===== config.mk =====
export PLATFORM = ihp-sg13g2
export DESIGN_NAME = mac_sequencer
export DESIGN_NICKNAME = d
export VERILOG_FILES = /design/src/rtl/mac_sequencer.sv
export SDC_FILE = /design/constraint.sdc
export NUM_CORES = 1
export LEC_CHECK = 0
export BUFFER_PORTS_ARGS = -buffer_cell sg13g2_buf_1
export CAP_MARGIN = 5
export CORE_ASPECT_RATIO = 2
export CORE_MARGIN = 20
export CORE_UTILIZATION = 28
export CTS_CLUSTER_DIAMETER = 80
export CTS_CLUSTER_SIZE = 4
export DETAILED_ROUTE_END_ITERATION = 8
export GPL_ROUTABILITY_DRIVEN = 0
export GPL_TIMING_DRIVEN = 0
export PLACE_DENSITY_LB_ADDON = 0.1
export SLEW_MARGIN = 20
export SYNTH_ARGS = -nofsm -noshare
export SYNTH_HDL_FRONTEND = slang
export SYNTH_SLANG_ARGS = --single-unit

===== constraint.sdc =====
create_clock -name clk -period 1.8 [get_ports clk]
set_clock_uncertainty 0.1 [all_clocks]
set_input_delay 0.09 -clock clk [delete_from_list [all_inputs] [get_ports clk]]
set_output_delay 0.09 -clock clk [all_outputs]
set_load 0.01 [all_outputs]

===== src/rtl/mac_sequencer.sv =====
// Control sequencer for a pipelined MAC: buffers samples in a circular delay line,
// streams (sample, coefficient) pairs with a first-tap load strobe, and captures the dot product.
module mac_sequencer #(
  parameter int WIDTH_IN  = 16,
  parameter int WIDTH_OUT = 40,
  parameter int TAPS      = 8,
  parameter int ADDR_W    = 3,
  parameter int MAC_LAT   = 3
) (
  input  logic                 clk,
  input  logic                 rst,
  input  logic                 in_valid,
  input  logic [WIDTH_IN-1:0]  in_data,
  output logic                 in_ready,
  input  logic                 coef_wr,
  input  logic [ADDR_W-1:0]    coef_addr,
  input  logic [WIDTH_IN-1:0]  coef_data,
  output logic                 busy,
  output logic [WIDTH_IN-1:0]  mac_dataa,
  output logic [WIDTH_IN-1:0]  mac_datab,
  output logic                 mac_sload,
  input  logic [WIDTH_OUT-1:0] mac_result,
  output logic                 out_valid,
  output logic [WIDTH_OUT-1:0] out_data
);

  localparam int CW = (MAC_LAT > 1) ? $clog2(MAC_LAT) : 1;

  typedef enum logic [1:0] {IDLE, MAC, DRAIN} state_t;

  state_t              state, state_n;
  logic [ADDR_W-1:0]   wr_ptr, base, k, k_n, rd_idx;
  logic [CW-1:0]       drain_cnt;
  logic [WIDTH_IN-1:0] line [TAPS];
  logic [WIDTH_IN-1:0] coef [TAPS];
  logic                accept, last_tap, last_drain;

  assign in_ready   = (state == IDLE);
  assign busy       = (state != IDLE);
  assign accept     = in_valid && in_ready;
  assign last_tap   = (k == ADDR_W'(TAPS - 1));
  assign last_drain = (drain_cnt == CW'(MAC_LAT - 1));

  always_comb begin
    state_n = state;
    k_n     = k + 1'b1;
    rd_idx  = base - k_n;
    unique case (state)
      IDLE:    if (accept)     state_n = MAC;
      MAC:     if (last_tap)   state_n = DRAIN;
      DRAIN:   if (last_drain) state_n = IDLE;
      default:                 state_n = IDLE;
    endcase
  end

  always_ff @(posedge clk) begin
    if (rst) state <= IDLE;
    else     state <= state_n;
  end

  // Operands are registered one tap ahead: tap 0 is loaded on the accept edge, bypassing
  // the delay-line write that happens on that same edge.
  always_ff @(posedge clk) begin
    if (rst) begin
      wr_ptr    <= '0;
      base      <= '0;
      k         <= '0;
      drain_cnt <= '0;
      mac_dataa <= '0;
      mac_datab <= '0;
      mac_sload <= 1'b0;
      out_valid <= 1'b0;
      out_data  <= '0;
      for (int unsigned i = 0; i < TAPS; i++) begin
        line[i] <= '0;
        coef[i] <= '0;
      end
    end else begin
      out_valid <= 1'b0;
      unique case (state)
        IDLE: begin
          if (accept) begin
            line[wr_ptr] <= in_data;
            base         <= wr_ptr;
            wr_ptr       <= wr_ptr + 1'b1;
            k            <= '0;
            mac_dataa    <= in_data;
            mac_datab    <= coef[0];
            mac_sload    <= 1'b1;
          end else if (coef_wr) begin
            coef[coef_addr] <= coef_data;
          end
        end
        MAC: begin
          mac_sload <= 1'b0;
          if (last_tap) begin
            mac_dataa <= '0;
            mac_datab <= '0;
            drain_cnt <= '0;
          end else begin
            k         <= k_n;
            mac_dataa <= line[rd_idx];
            mac_datab <= coef[k_n];
          end
        end
        DRAIN: begin
          drain_cnt <= drain_cnt + 1'b1;
          if (last_drain) begin
            out_data  <= mac_result;
            out_valid <= 1'b1;
          end
        end
        default: ;
      endcase
    end
  end

endmodule


# Yosys cells after proc, flatten, opt, wreduce, memory -nomap -nowiden
# Memory sizes are Yosys's and may differ from the RTL's.
# Cells that the tools add are included.
[word_totals]
ram_bits = 256
out_inout_bits = 76
inputBits = 79
reg_bits = 87
romBits = 0
wordCells = 74
memories = 2
latchBits = 0
[op_classes]
n_addsub = 4
n_reduce_logical = 14
mux = 35
bitwise = 1
n_eq_ne = 8
n_shift = 0
multipliers = 0
n_div = 0
n_lt_le_gt_ge = 0
[mem_list]
columns = ["name", "words", "width", "rd", "rd_clocked_by_memory_dff", "wr", "line", "rtl"]
rows = [
  ["coef", 8, 16, 2, 0, 8, "35", "logic [WIDTH_IN-1:0] coef [TAPS];"],
  ["line", 8, 16, 1, 0, 8, "34", "logic [WIDTH_IN-1:0] line [TAPS];"],
]
[op_table]
columns = ["cell", "count"]
rows = [
  ["$mux 16", 6],
  ["$pmux 16 s2", 2],
  ["$reduce_or 16->1", 2],
  ["$mux 1", 15],
  ["$mux 3", 4],
  ["$mux 2", 4],
  ["$reduce_and 2->1", 4],
  ["$add 3x1->3 const B", 2],
  ["$ne 2x2->1 const B", 3],
  ["$pmux 2 s3", 1],
  ["$pmux 3 s2", 1],
  ["$reduce_and 3->1", 2],
  ["$reduce_bool 2->1", 3],
  ["$eq 2x2->1 const B", 2],
  ["$pmux 2 s2", 1],
  ["$eq 3x3->1 const B", 1],
  ["$sub 3x3->3", 1],
  ["$add 2x1->2 const B", 1],
  ["$eq 2x1->1 const B", 1],
  ["$logic_not 2->1", 1],
  ["$ne 2x1->1 const B", 1],
  ["$pmux 1 s2", 1],
  ["$reduce_or 2->1", 1],
  ["$logic_and 1x1->1", 1],
  ["$not 1->1", 1],
]

# Logic depth before layout (Yosys ltp)
# Gate-level depths: netlist of run 1.
[logic_depth]
word_depth = 8
depth_mapped = 11
mapped_depth_nobuf = 7

# Worst setup path before layout of run 1
# No wires, ideal clock.
[synth_path]
kind = "register to register"
startpoint = "register k[1]"
endpoint = "register mac_dataa[10]"
setup_time_ps = 117
period_less_slack_ps = 1401
t_required_ps = 1583
path_stages_with_launch = 11
path_buffers = 4
slack_ps = 399
arrival_time_ps = 1184
path_cell_list = "dfrbpq_1 buf_8 nand2b_1 a21oi_2 xor2_1 buf_2 buf_8 buf_8 mux2_1 a221oi_1 a21o_1"
[synth_via]
elab_chain_len = 5
elab_cells_between_ends = 6
cone_classes = "add/sub (2); eq/ne (1); mux (2); memory (1)"
[synth_rtl]
columns = ["element", "line", "rtl"]
rows = [
  ["from (decl)", "32", "logic [ADDR_W-1:0] wr_ptr, base, k, k_n, rd_idx;"],
  ["from (signal assigned)", "101", "k <= k_n;"],
  ["$add 3x1->3", "46", "k_n = k + 1'b1;"],
  ["$sub 3x3->3", "47", "rd_idx = base - k_n;"],
  ["$mem_v2 8x16", "-", ""],
  ["$mux 16 (*)", "96", "if (last_tap) begin"],
  ["$pmux 16 s2 (*)", "80", "unique case (state)"],
  ["to (signal assigned)", "87", "mac_dataa <= in_data;"],
  ["to (signal assigned)", "102", "mac_dataa <= line[rd_idx];"],
  ["to (decl)", "19", "output logic [WIDTH_IN-1:0] mac_dataa,"],
]
# Mark *: on every way between the ends. The rest lies on a longest branch, timed or not.
# A chain may end at the register's enable or synchronous reset.

# Worst setup path in the final report of run 1
[layout_path]
startpoint = "register k[1]"
endpoint = "register mac_dataa[8]"
# The elaborated chain is that of the path after synthesis.

==> run_results.csv, run 1 <==
group,metric,value,unit
sta,rsz0062_at_grt,"true",
setup_path,cp_max_fo,8,
grt,grt_pass1_wl,139000,um
drt,dr_total_vias,15200,
clocking,clk_pin_slew,0.02,ns
setup_path,startpoint,"k[1]",
place,dpl_worst_slack,-0.702,ns
sta,relSlewSlack,0.779,
pwr,max-vdd-ir-drop,11400,uV
grt,grt_max_degree,17,
finish,nFillCells,7240,
outcome,violations,"max-fanout violations",
drt,wl_metal2,60300,um
yosys,ys_warn_count,1,
pwr,p_leak,4.71,uW
yosys,synth-main-ff-cell,"dfrbpq_1",
grt,grt_usage,0.0897,
floorplan,fp.coreArea,115000,um^2
drt,dr_wl_metal3,35200,um
sta,finalMaxSlewViolations,0,
drt,first_iter_violations,973,
yosys,synth-seq-area-share,0.515,
setup_path,cpMaxStageDelayCell,"a221oi_1",
place,io_buffers,120,
sta,hold_slack,0.0465,ns
sta,worst_slew_pin_slew,0.554,ns
sta,drv_fanout,1,
finish,post-route-util,0.383,
drt,ant_nets,0,
drt,vias_per_cell,5.73,
yosys,ys_seq_elements,343,
setup_path,rr_startpoint,"k[1]",
pwr,power_density,557,nW/um^2
yosys,synth_most_common_cell,"dfrbpq_1",
yosys,yosysTopAreaCell,"dfrbpq_1",
setup_path,worst_setup_path_end_kind,"flip-flop",
drt,wl_metal4,4850,um
flow_run,cap_violations,0,
finish,num_antenna_cells,0,
yosys,syn_avg_cell_area,17.5,um^2
sta,clock.fmax,0.567,GHz
setup_path,worstPathRequired,1.92,ns
yosys,synthTopCellsByCount,"dfrbpq_1 (343), mux2_1 (225), inv_1 (168)",
setup_path,arrival,1.88,ns
floorplan,dieArea,147000,um^2
clocking,clkSinkCount,343,
sta,setup_viol,0,
drt,highest_layer,"Metal5",
drt,routed_wl,100000,um
clocking,cts_buffers,103,
yosys,synth_top_area_frac,0.515,
setup_path,path_class,"flip-flop to flip-flop",
setup_path,slowest_delay,0.32,ns
yosys,netlist_instances,1863,
clocking,clk_latency,0.33,ns
floorplan,rows,126,
drt,post_drt_wl_per_cell,37.9,um
clocking,cts_tree,"done",
clocking,cts_buffer_depth,3,
grt,grt_pass1_vias,15500,
drt,dr.pass1.iters,6,
clocking,htree_levels,4,
floorplan,die_h,523,um
clocking,cts-root-buf,"buf_16",
floorplan,start_util,0.284,
hold_path,hold_start,"coef_data[4]",
finish,drive_gt1_frac,0.122,
sta,period_needed,1.76,ns
floorplan,well_tap_count,0,
floorplan,pin_count,155,
sta,period_share,0.979,
setup_path,worstSetupStartpointType,"flip-flop",
setup_path,path_delay_family,"buffers and inverters",
finish,nNetsFinal,2718,
setup_path,cpMostUsedCell,"buf_2",
outcome,status,"finished, violations left",
yosys,synth_cell_types,34,
setup_path,crit_buf_inv,6,
setup_path,critical_path.cell_chain,"buf_16, buf_16, xnor2_1, buf_1, nor3_1, buf_2, buf_2, buf_2, a221oi_1, a21o_1",
sta,hold_viol_final,0,
grt,grt_antenna_before_repair,2,
grt,grt_overflow,0,
sta,setup_slack,0.0379,ns
hold_path,hp-class,"input port to flip-flop",
yosys,synth_top_cells_by_area,"dfrbpq_1 (52%), mux2_1 (13%), nand2_1 (3.6%)",
finish,synthToLayoutAreaGrowth,34.6,%
place,dp_hpwl,80300,um
yosys,synth_area,32600,um^2
sta,fin_setup_tns,0,ns
drt,drc_errors,0,
floorplan,die_x,281,um
final timing paths:
check                               endpoint  slack, ns  depth (start not counted)
worst max-delay path            mac_dataa[8]       0.04                         10
worst min-delay path              coef[6][4]       0.05                          3
worst max register to register  mac_dataa[8]       0.04                         10
worst min register to register  out_data[31]       0.19                          2
metal layers:
layer | up-vias | GRT usage
Metal1 | 7664 | -
Metal4 | 9 | 0.00547
Metal5 | - | 0
Metal2 | 7113 | 0.260
Metal3 | 389 | 0.111
cells by family after synthesis:
kind of cell	synth area share
AO/OA/AOI/OAI	0.115
XOR/XNOR	0.00267
buffers and inverters	0.0956
flip-flops	0.515
multiplexers	0.126
other	0.000223
AND/OR/NAND/NOR	0.145
power by group:
part,internal [uW],switching [uW]
Combinational,579,843
Sequential,10500,49.5
Clock,9070,3380
Total,20200,4270
tightest hold or removal path: cells and delay by family:
family / cells / cell delay (ns)
and+or+nand+nor: 1 / 0.08
AOI/OAI and AO/OA: 1 / 0.04
buffers and inverters: 1 / 0.23
registers in the layout (all words and copies together), names as in the netlist:
name / flops
coef: 128
line: 128
out_data: 40
mac_dataa: 16
mac_datab: 16
base: 3
k: 3
wr_ptr: 3
drain_cnt: 2
state: 2
mac_sload: 1
out_valid: 1
cell type report:
class,instances,area [um^2],share of cell area
sequential,343,16800,0.383
multi-input combinational,1155,12700,0.290
clock buffer,113,5130,0.117
timing repair buffer,331,3540,0.0805
tie,343,2490,0.0567
buffer,193,2300,0.0524
inverter,169,927,0.0211
clock inverter,1,5.44,0.000124
cell usage in the layout (no fill, tap or decap), drive strengths merged, types with 19 or more instances in the layout:
cell type and n:
a21o 58, a21oi 99, a221oi 32, a22oi 50
buf 578, dfrbpq 343, dlygate4sd3 59, inv 170
mux2 226, nand2 165, nand2b 79, nand3 19
nor2 134, nor2b 102, nor3 49, o21ai 123
tiehi 343
what timing repair did:
| item | CTS | global route |
|---|---|---|
| hold buffers | 58 | 1 |
| setup buffers | 10 | 8 |
| gates resized for setup | 79 | 63 |
| hold endpoints to repair | 61 | 1 |
| cloned | 0 | 0 |
| pin swaps | 25 | 34 |
| setup endpoints to repair | 166 | 139 |
stage by stage:
step	cell area [um^2]	std cells	power [uW]
6_report	43900	2648	24500
5_1_grt	43900	2648	25100
4_1_cts	43400	2640	24500
3_5_place_dp	36900	2460	11900
3_3_place_gp	36000	2325	11800
2_1_floorplan	35100	2205	11400
No activity file was read; power rests on OpenSTA's default activity.
==> run 2, diff against run 1 <==
- GPL_ROUTABILITY_DRIVEN: 0 -> unset
- clock period: 1.8 -> 2.1 ns (I/O delays scaled with it)
==> run 2 against run 1 <==
Net effect:
- critical path depth unchanged
- fmax shrank 13%
- total power is 15% lower
- cell area is 1.8% lower
- sequential share of layout area rose by 0.70 points
- utilization is 0.70 points lower
- register-to-register slack better by 0.03 ns
- non-clock buffer count is 15 lower
- largest power group unchanged
- sequential power decreased by 14%
- the flow still finishes with violations (max-fanout violations)
- count of clock-buffer cells in the layout is the same
==> run_results.csv, run 2 (same netlist as run 1, synthesis figures left out) <==
group,metric,value,unit
outcome,status,"finished, violations left",
pwr,max-vdd-ir-drop,9760,uV
finish,synthToLayoutAreaGrowth,32.2,%
floorplan,pin_count,155,
setup_path,startpoint,"k[1]",
grt,grt_usage,0.0893,
sta,hold_viol_final,0,
drt,vias_per_cell,5.76,
clocking,cts_buffer_depth,3,
hold_path,holdPathEnd,"coef[0][3]",
floorplan,dieArea,147000,um^2
setup_path,rr_startpoint,"k[1]",
place,io_buffers,120,
sta,period_share,0.966,
place,placed_cell_area,36900,um^2
finish,fin_area,43100,um^2
setup_path,critical_path.cell_chain,"buf_8, nand2b_1, a21oi_2, xor2_1, buf_2, buf_4, buf_1, mux2_1, a221oi_1, a21o_1",
drt,drc_errors,0,
hold_path,hold_start,"coef_data[3]",
sta,finalMaxSlewViolations,0,
setup_path,reg2reg_slack,0.07,ns
sta,drv_fanout,1,
clocking,cts_buffers,103,
sta,setup_viol,0,
finish,layout_common_cells,"dfrbpq_1 (343), tiehi (343), buf_1 (337)",
setup_path,path_delay_family,"compound AO/OA/AOI/OAI gates",
clocking,clk_pin_slew,0.02,ns
floorplan,die_h,523,um
pwr,power_density,485,nW/um^2
sta,clock.fmax,0.493,GHz
hold_path,hold_path_depth,3,
drt,ant_nets,0,
drt,first_iter_violations,989,
setup_path,r2r_cells,10,
drt,post_drt_wl_per_cell,38.0,um
floorplan,start_util,0.284,
pwr,p_leak,4.74,uW
clocking,clk_latency,0.33,ns
floorplan,fp.coreArea,115000,um^2
grt,grt_pass1_vias,15400,
setup_path,rr_endpoint,"mac_dataa[9]",
sta,period_needed,2.03,ns
drt,dr.pass1.iters,6,
setup_path,worstPathRequired,2.21,ns
grt,grt_overflow,0,
setup_path,worst_setup_path_end_kind,"flip-flop",
grt,grt_pass1_wl,139000,um
grt,grt_max_degree,17,
setup_path,worstSetupStartpointType,"flip-flop",
finish,drive_gt1_frac,0.102,
setup_path,path_depth,10,
flow_run,cap_violations,0,
clocking,cts_tree,"done",
floorplan,well_tap_count,0,
sta,worst_slew_pin_slew,0.552,ns
outcome,violations,"max-fanout violations",
setup_path,crit_buf_inv,4,
clocking,clkSinkCount,343,
finish,post-route-util,0.376,
setup_path,arrival,2.14,ns
finish,num_antenna_cells,0,
hold_path,hp-class,"input port to flip-flop",
setup_path,slowest_delay,0.33,ns
finish,nFillCells,7287,
drt,dr_total_vias,15200,
setup_path,path_class,"flip-flop to flip-flop",
setup_path,cpMaxStageDelayCell,"a221oi_1",
setup_path,cp_max_fo,8,
clocking,htree_levels,4,
grt,grt_antenna_before_repair,2,
floorplan,die_x,281,um
drt,routed_wl,100000,um
floorplan,rows,126,
finish,nNetsFinal,2703,
sta,relSlewSlack,0.780,
finish,reg_top3,"coef x128, line x128, out_data x40",
clocking,cts-root-buf,"buf_16",
sta,rsz0062_at_grt,"false",
place,dp_hpwl,80300,um
place,gp_congestion,0.530,
run 2: cell types whose count changed in the layout (fill, tap and decap cells not counted), sizes merged:
cell         previous run  this run
buf                   578       565
dlygate4sd3            59        57
run 2: layout make-up:
class / count / area, um^2 / share of cell area
sequential: 343 / 16800 / 0.390
tie: 343 / 2490 / 0.0577
inverter: 169 / 925 / 0.0215
multi-input combinational: 1155 / 12700 / 0.294
timing repair buffer: 314 / 2880 / 0.0668
clock buffer: 113 / 5130 / 0.119
buffer: 195 / 2190 / 0.0509
clock inverter: 1 / 5.44 / 0.000126
run 2: power by group:
group          internal [uW]  switching, uW
Sequential              9030           41.6
Combinational            434            713
Clock                   7780           2900
run 2: worst max path at each step:
| stage | endpoint | slack, ns |
|---|---|---|
| floorplan | mac_dataa[10] | 0.70 |
| global placement | mac_datab[11] | 0.15 |
| detailed placement | mac_dataa[12] | -0.40 |
| CTS | line[4][14] | 0.004 |
| global route | mac_dataa[9] | 0.004 |
| finish | mac_dataa[9] | 0.07 |
run 2: per-stage QoR:
| step | instances | hold WS (ns) | setup TNS [ns] | total power [uW] | setup slack [ns] |
|---|---|---|---|---|---|
| floorplan | 2205 | 0.111 | 0 | 9740 | 0.699 |
| global placement | 2325 | 0.174 | 0 | 10100 | 0.154 |
| detailed placement | 2460 | 0.176 | -3.76 | 10200 | -0.402 |
| CTS | 2632 | 0.00799 | 0 | 21000 | 0.00408 |
| global route | 2633 | 0.0342 | 0 | 21400 | 0.00420 |
| finish | 2633 | 0.0551 | 0 | 20900 | 0.0721 |
run 2: timing repair:
action / CTS / global route
setup buffers: 1 / 1
setup endpoints to repair: 32 / 52
hold buffers: 57 / 0
hold endpoints to repair: 58 / 0
pin swaps: 4 / 11
resized for setup: 13 / 10
run 2: tightest hold or removal path, delay by kind of cell:
kind	cells	cell delay, ns
compound gates	1	0.05
simple gates	1	0.08
buf+inv	1	0.21
run 2: metal layers:
metal / global-route usage / up-vias / wire [um]
Metal5: 0 / - / 16
Metal2: 0.259 / 7117 / 60600
Metal4: 0.00553 / 5 / 4270
Metal3: 0.110 / 402 / 35200
Metal1: - / 7629 / -
==> run 3, diff against run 2 <==
- CORE_MARGIN: 20 -> 22
- CTS_CLUSTER_SIZE: 4 -> 6
==> run 3 against run 2 <==
Net effect:
- the run still ends with max-fanout violations unresolved
- fmax is 0.90% lower
- register-to-register slack got worse by 0.02 ns
- cell area decreased by 3.3%
- sequential power about the same
- highest routed layer unchanged
==> run_results.csv, run 3 (same netlist as run 1, synthesis figures left out) <==
group,metric,value,unit
clocking,cts_buffers,75,
drt,drc_errors,0,
drt,routed_wl,98800,um
pwr,p_leak,4.84,uW
grt,grt_usage,0.0860,
drt,dr_total_vias,15100,
floorplan,die_x,285,um
finish,layout_common_cells,"dfrbpq_1 (343), tiehi (343), buf_1 (338)",
finish,reg_top3,"coef x128, line x128, out_data x40",
drt,first_iter_violations,1033,
drt,post_drt_wl_per_cell,37.9,um
clocking,cts_tree,"done",
setup_path,path_class,"flip-flop to flip-flop",
setup_path,worst_setup_path_end_kind,"flip-flop",
sta,period_share,0.974,
floorplan,well_tap_count,0,
outcome,status,"finished, violations left",
grt,grt_pass1_wl,136000,um
setup_path,path_delay_family,"buffers and inverters",
pwr,power_density,439,nW/um^2
floorplan,fp.coreArea,116000,um^2
pwr,max-vdd-ir-drop,9300,uV
setup_path,cp_max_fo,8,
place,dpl_worst_slack,-0.353,ns
place,dp_hpwl,80100,um
drt,ant_nets,0,
sta,hold_slack,0.0671,ns
floorplan,rows,127,
sta,relSlewSlack,0.817,
floorplan,start_util,0.282,
clocking,cts_buffer_depth,3,
sta,hold_viol_final,0,
clocking,clk_latency,0.32,ns
sta,finalMaxSlewViolations,0,
sta,drv_fanout,1,
floorplan,pin_count,155,
floorplan,die_h,527,um
sta,setup_viol,0,
setup_path,cpMaxStageDelayCell,"a22oi_1",
floorplan,dieArea,150000,um^2
flow_run,cap_violations,0,
grt,grt_overflow,0,
grt,grt_pass1_vias,15300,
sta,setup_slack,0.0537,ns
clocking,clk_pin_slew,0.02,ns
place,io_buffers,120,
drt,vias_per_cell,5.80,
grt,grt_antenna_before_repair,0,
setup_path,worstSetupStartpointType,"flip-flop",
sta,worst_slew_pin_slew,0.458,ns
grt,grt_max_degree,17,
clocking,clkSinkCount,343,
sta,period_needed,2.05,ns
clocking,cts-root-buf,"buf_16",
place,gp_congestion,0.503,
finish,drive_gt1_frac,0.0929,
drt,dr.pass1.iters,5,
finish,synthToLayoutAreaGrowth,27.8,%
finish,nNetsFinal,2677,
outcome,violations,"max-fanout violations",
setup_path,slowest_delay,0.26,ns
setup_path,crit_buf_inv,6,
setup_path,critical_path.cell_chain,"buf_8, buf_16, buf_2, inv_1, buf_1, buf_1, o21ai_1, a22oi_1, nor2_2, o21ai_1, a221oi_1",
setup_path,worstPathRequired,2.17,ns
setup_path,arrival,2.12,ns
clocking,htree_levels,4,
hold_path,hp-class,"input port to flip-flop",
sta,clock.fmax,0.489,GHz
==> run 3: metrics by stage <==
| step | utilization | cells | setup TNS, ns | power [uW] | area, um^2 |
|---|---|---|---|---|---|
| floorplan | - | 2205 | 0 | 9740 | 35100 |
| global placement | 0.311 | 2325 | 0 | 10100 | 36000 |
| detailed placement | 0.319 | 2460 | -4.77 | 10200 | 36900 |
| CTS | 0.360 | 2599 | 0 | 18400 | 41600 |
| global route | 0.360 | 2604 | -0.00121 | 18800 | 41700 |
| finish | 0.360 | 2605 | 0 | 18300 | 41700 |
==> run 3: timing repair <==
| item | 4_1_cts | 5_1_grt |
|---|---|---|
| endpoints found under the hold margin | 56 | 0 |
| hold buffers | 56 | 0 |
| resized for setup | 19 | 6 |
| setup buffers | 0 | 5 |
| endpoints found under the setup margin | 43 | 119 |
| pin swaps | 3 | 6 |
==> run 3: path summary, 6_finish.rpt <==
| path | start | endpoint | slack [ns] | depth (start not counted) |
|---|---|---|---|---|
| min reg2reg | out_data[37] | out_data[37] | 0.19 | 2 |
| max | k[1] | mac_datab[11] | 0.05 | 11 |
| min | coef_data[14] | coef[2][14] | 0.07 | 3 |
| max reg2reg | k[1] | mac_datab[11] | 0.05 | 11 |
==> run 3: worst reg2reg max path, stage delays in order, from the launching register on <==
cell and delay [ns]:
dfrbpq_1 0.18, buf_8 0.08, buf_16 0.06, buf_2 0.16
inv_1 0.10, buf_1 0.15, buf_1 0.23, o21ai_1 0.15
a22oi_1 0.26, nor2_2 0.17, o21ai_1 0.11, a221oi_1 0.16
==> run 3: power by group <==
group | total [uW] | internal, uW | switching (uW)
Clock | 8090 | 5600 | 2490
Combinational | 1130 | 432 | 695
Sequential | 9070 | 9030 | 42.0
Total | 18300 | 15100 | 3230
==> run 3: layer usage <==
layer | global-route usage | wire length, um
Metal4 | 0.00738 | 5410
Metal3 | 0.104 | 33500
Metal2 | 0.248 | 59900
Metal5 | 0 | 6
==> run 3: area by class of cell <==
type | count | area (um^2)
diodes | 1 | 5.44
plain buffers | 195 | 2190
clock buffers | 81 | 3670
clock inverters | 2 | 16.3
fillers | 7473 | 74000
inverters | 169 | 925
multi-input cells | 1155 | 12700
flip-flops and latches | 343 | 16800
tie cells | 343 | 2490
repair buffers | 316 | 2870
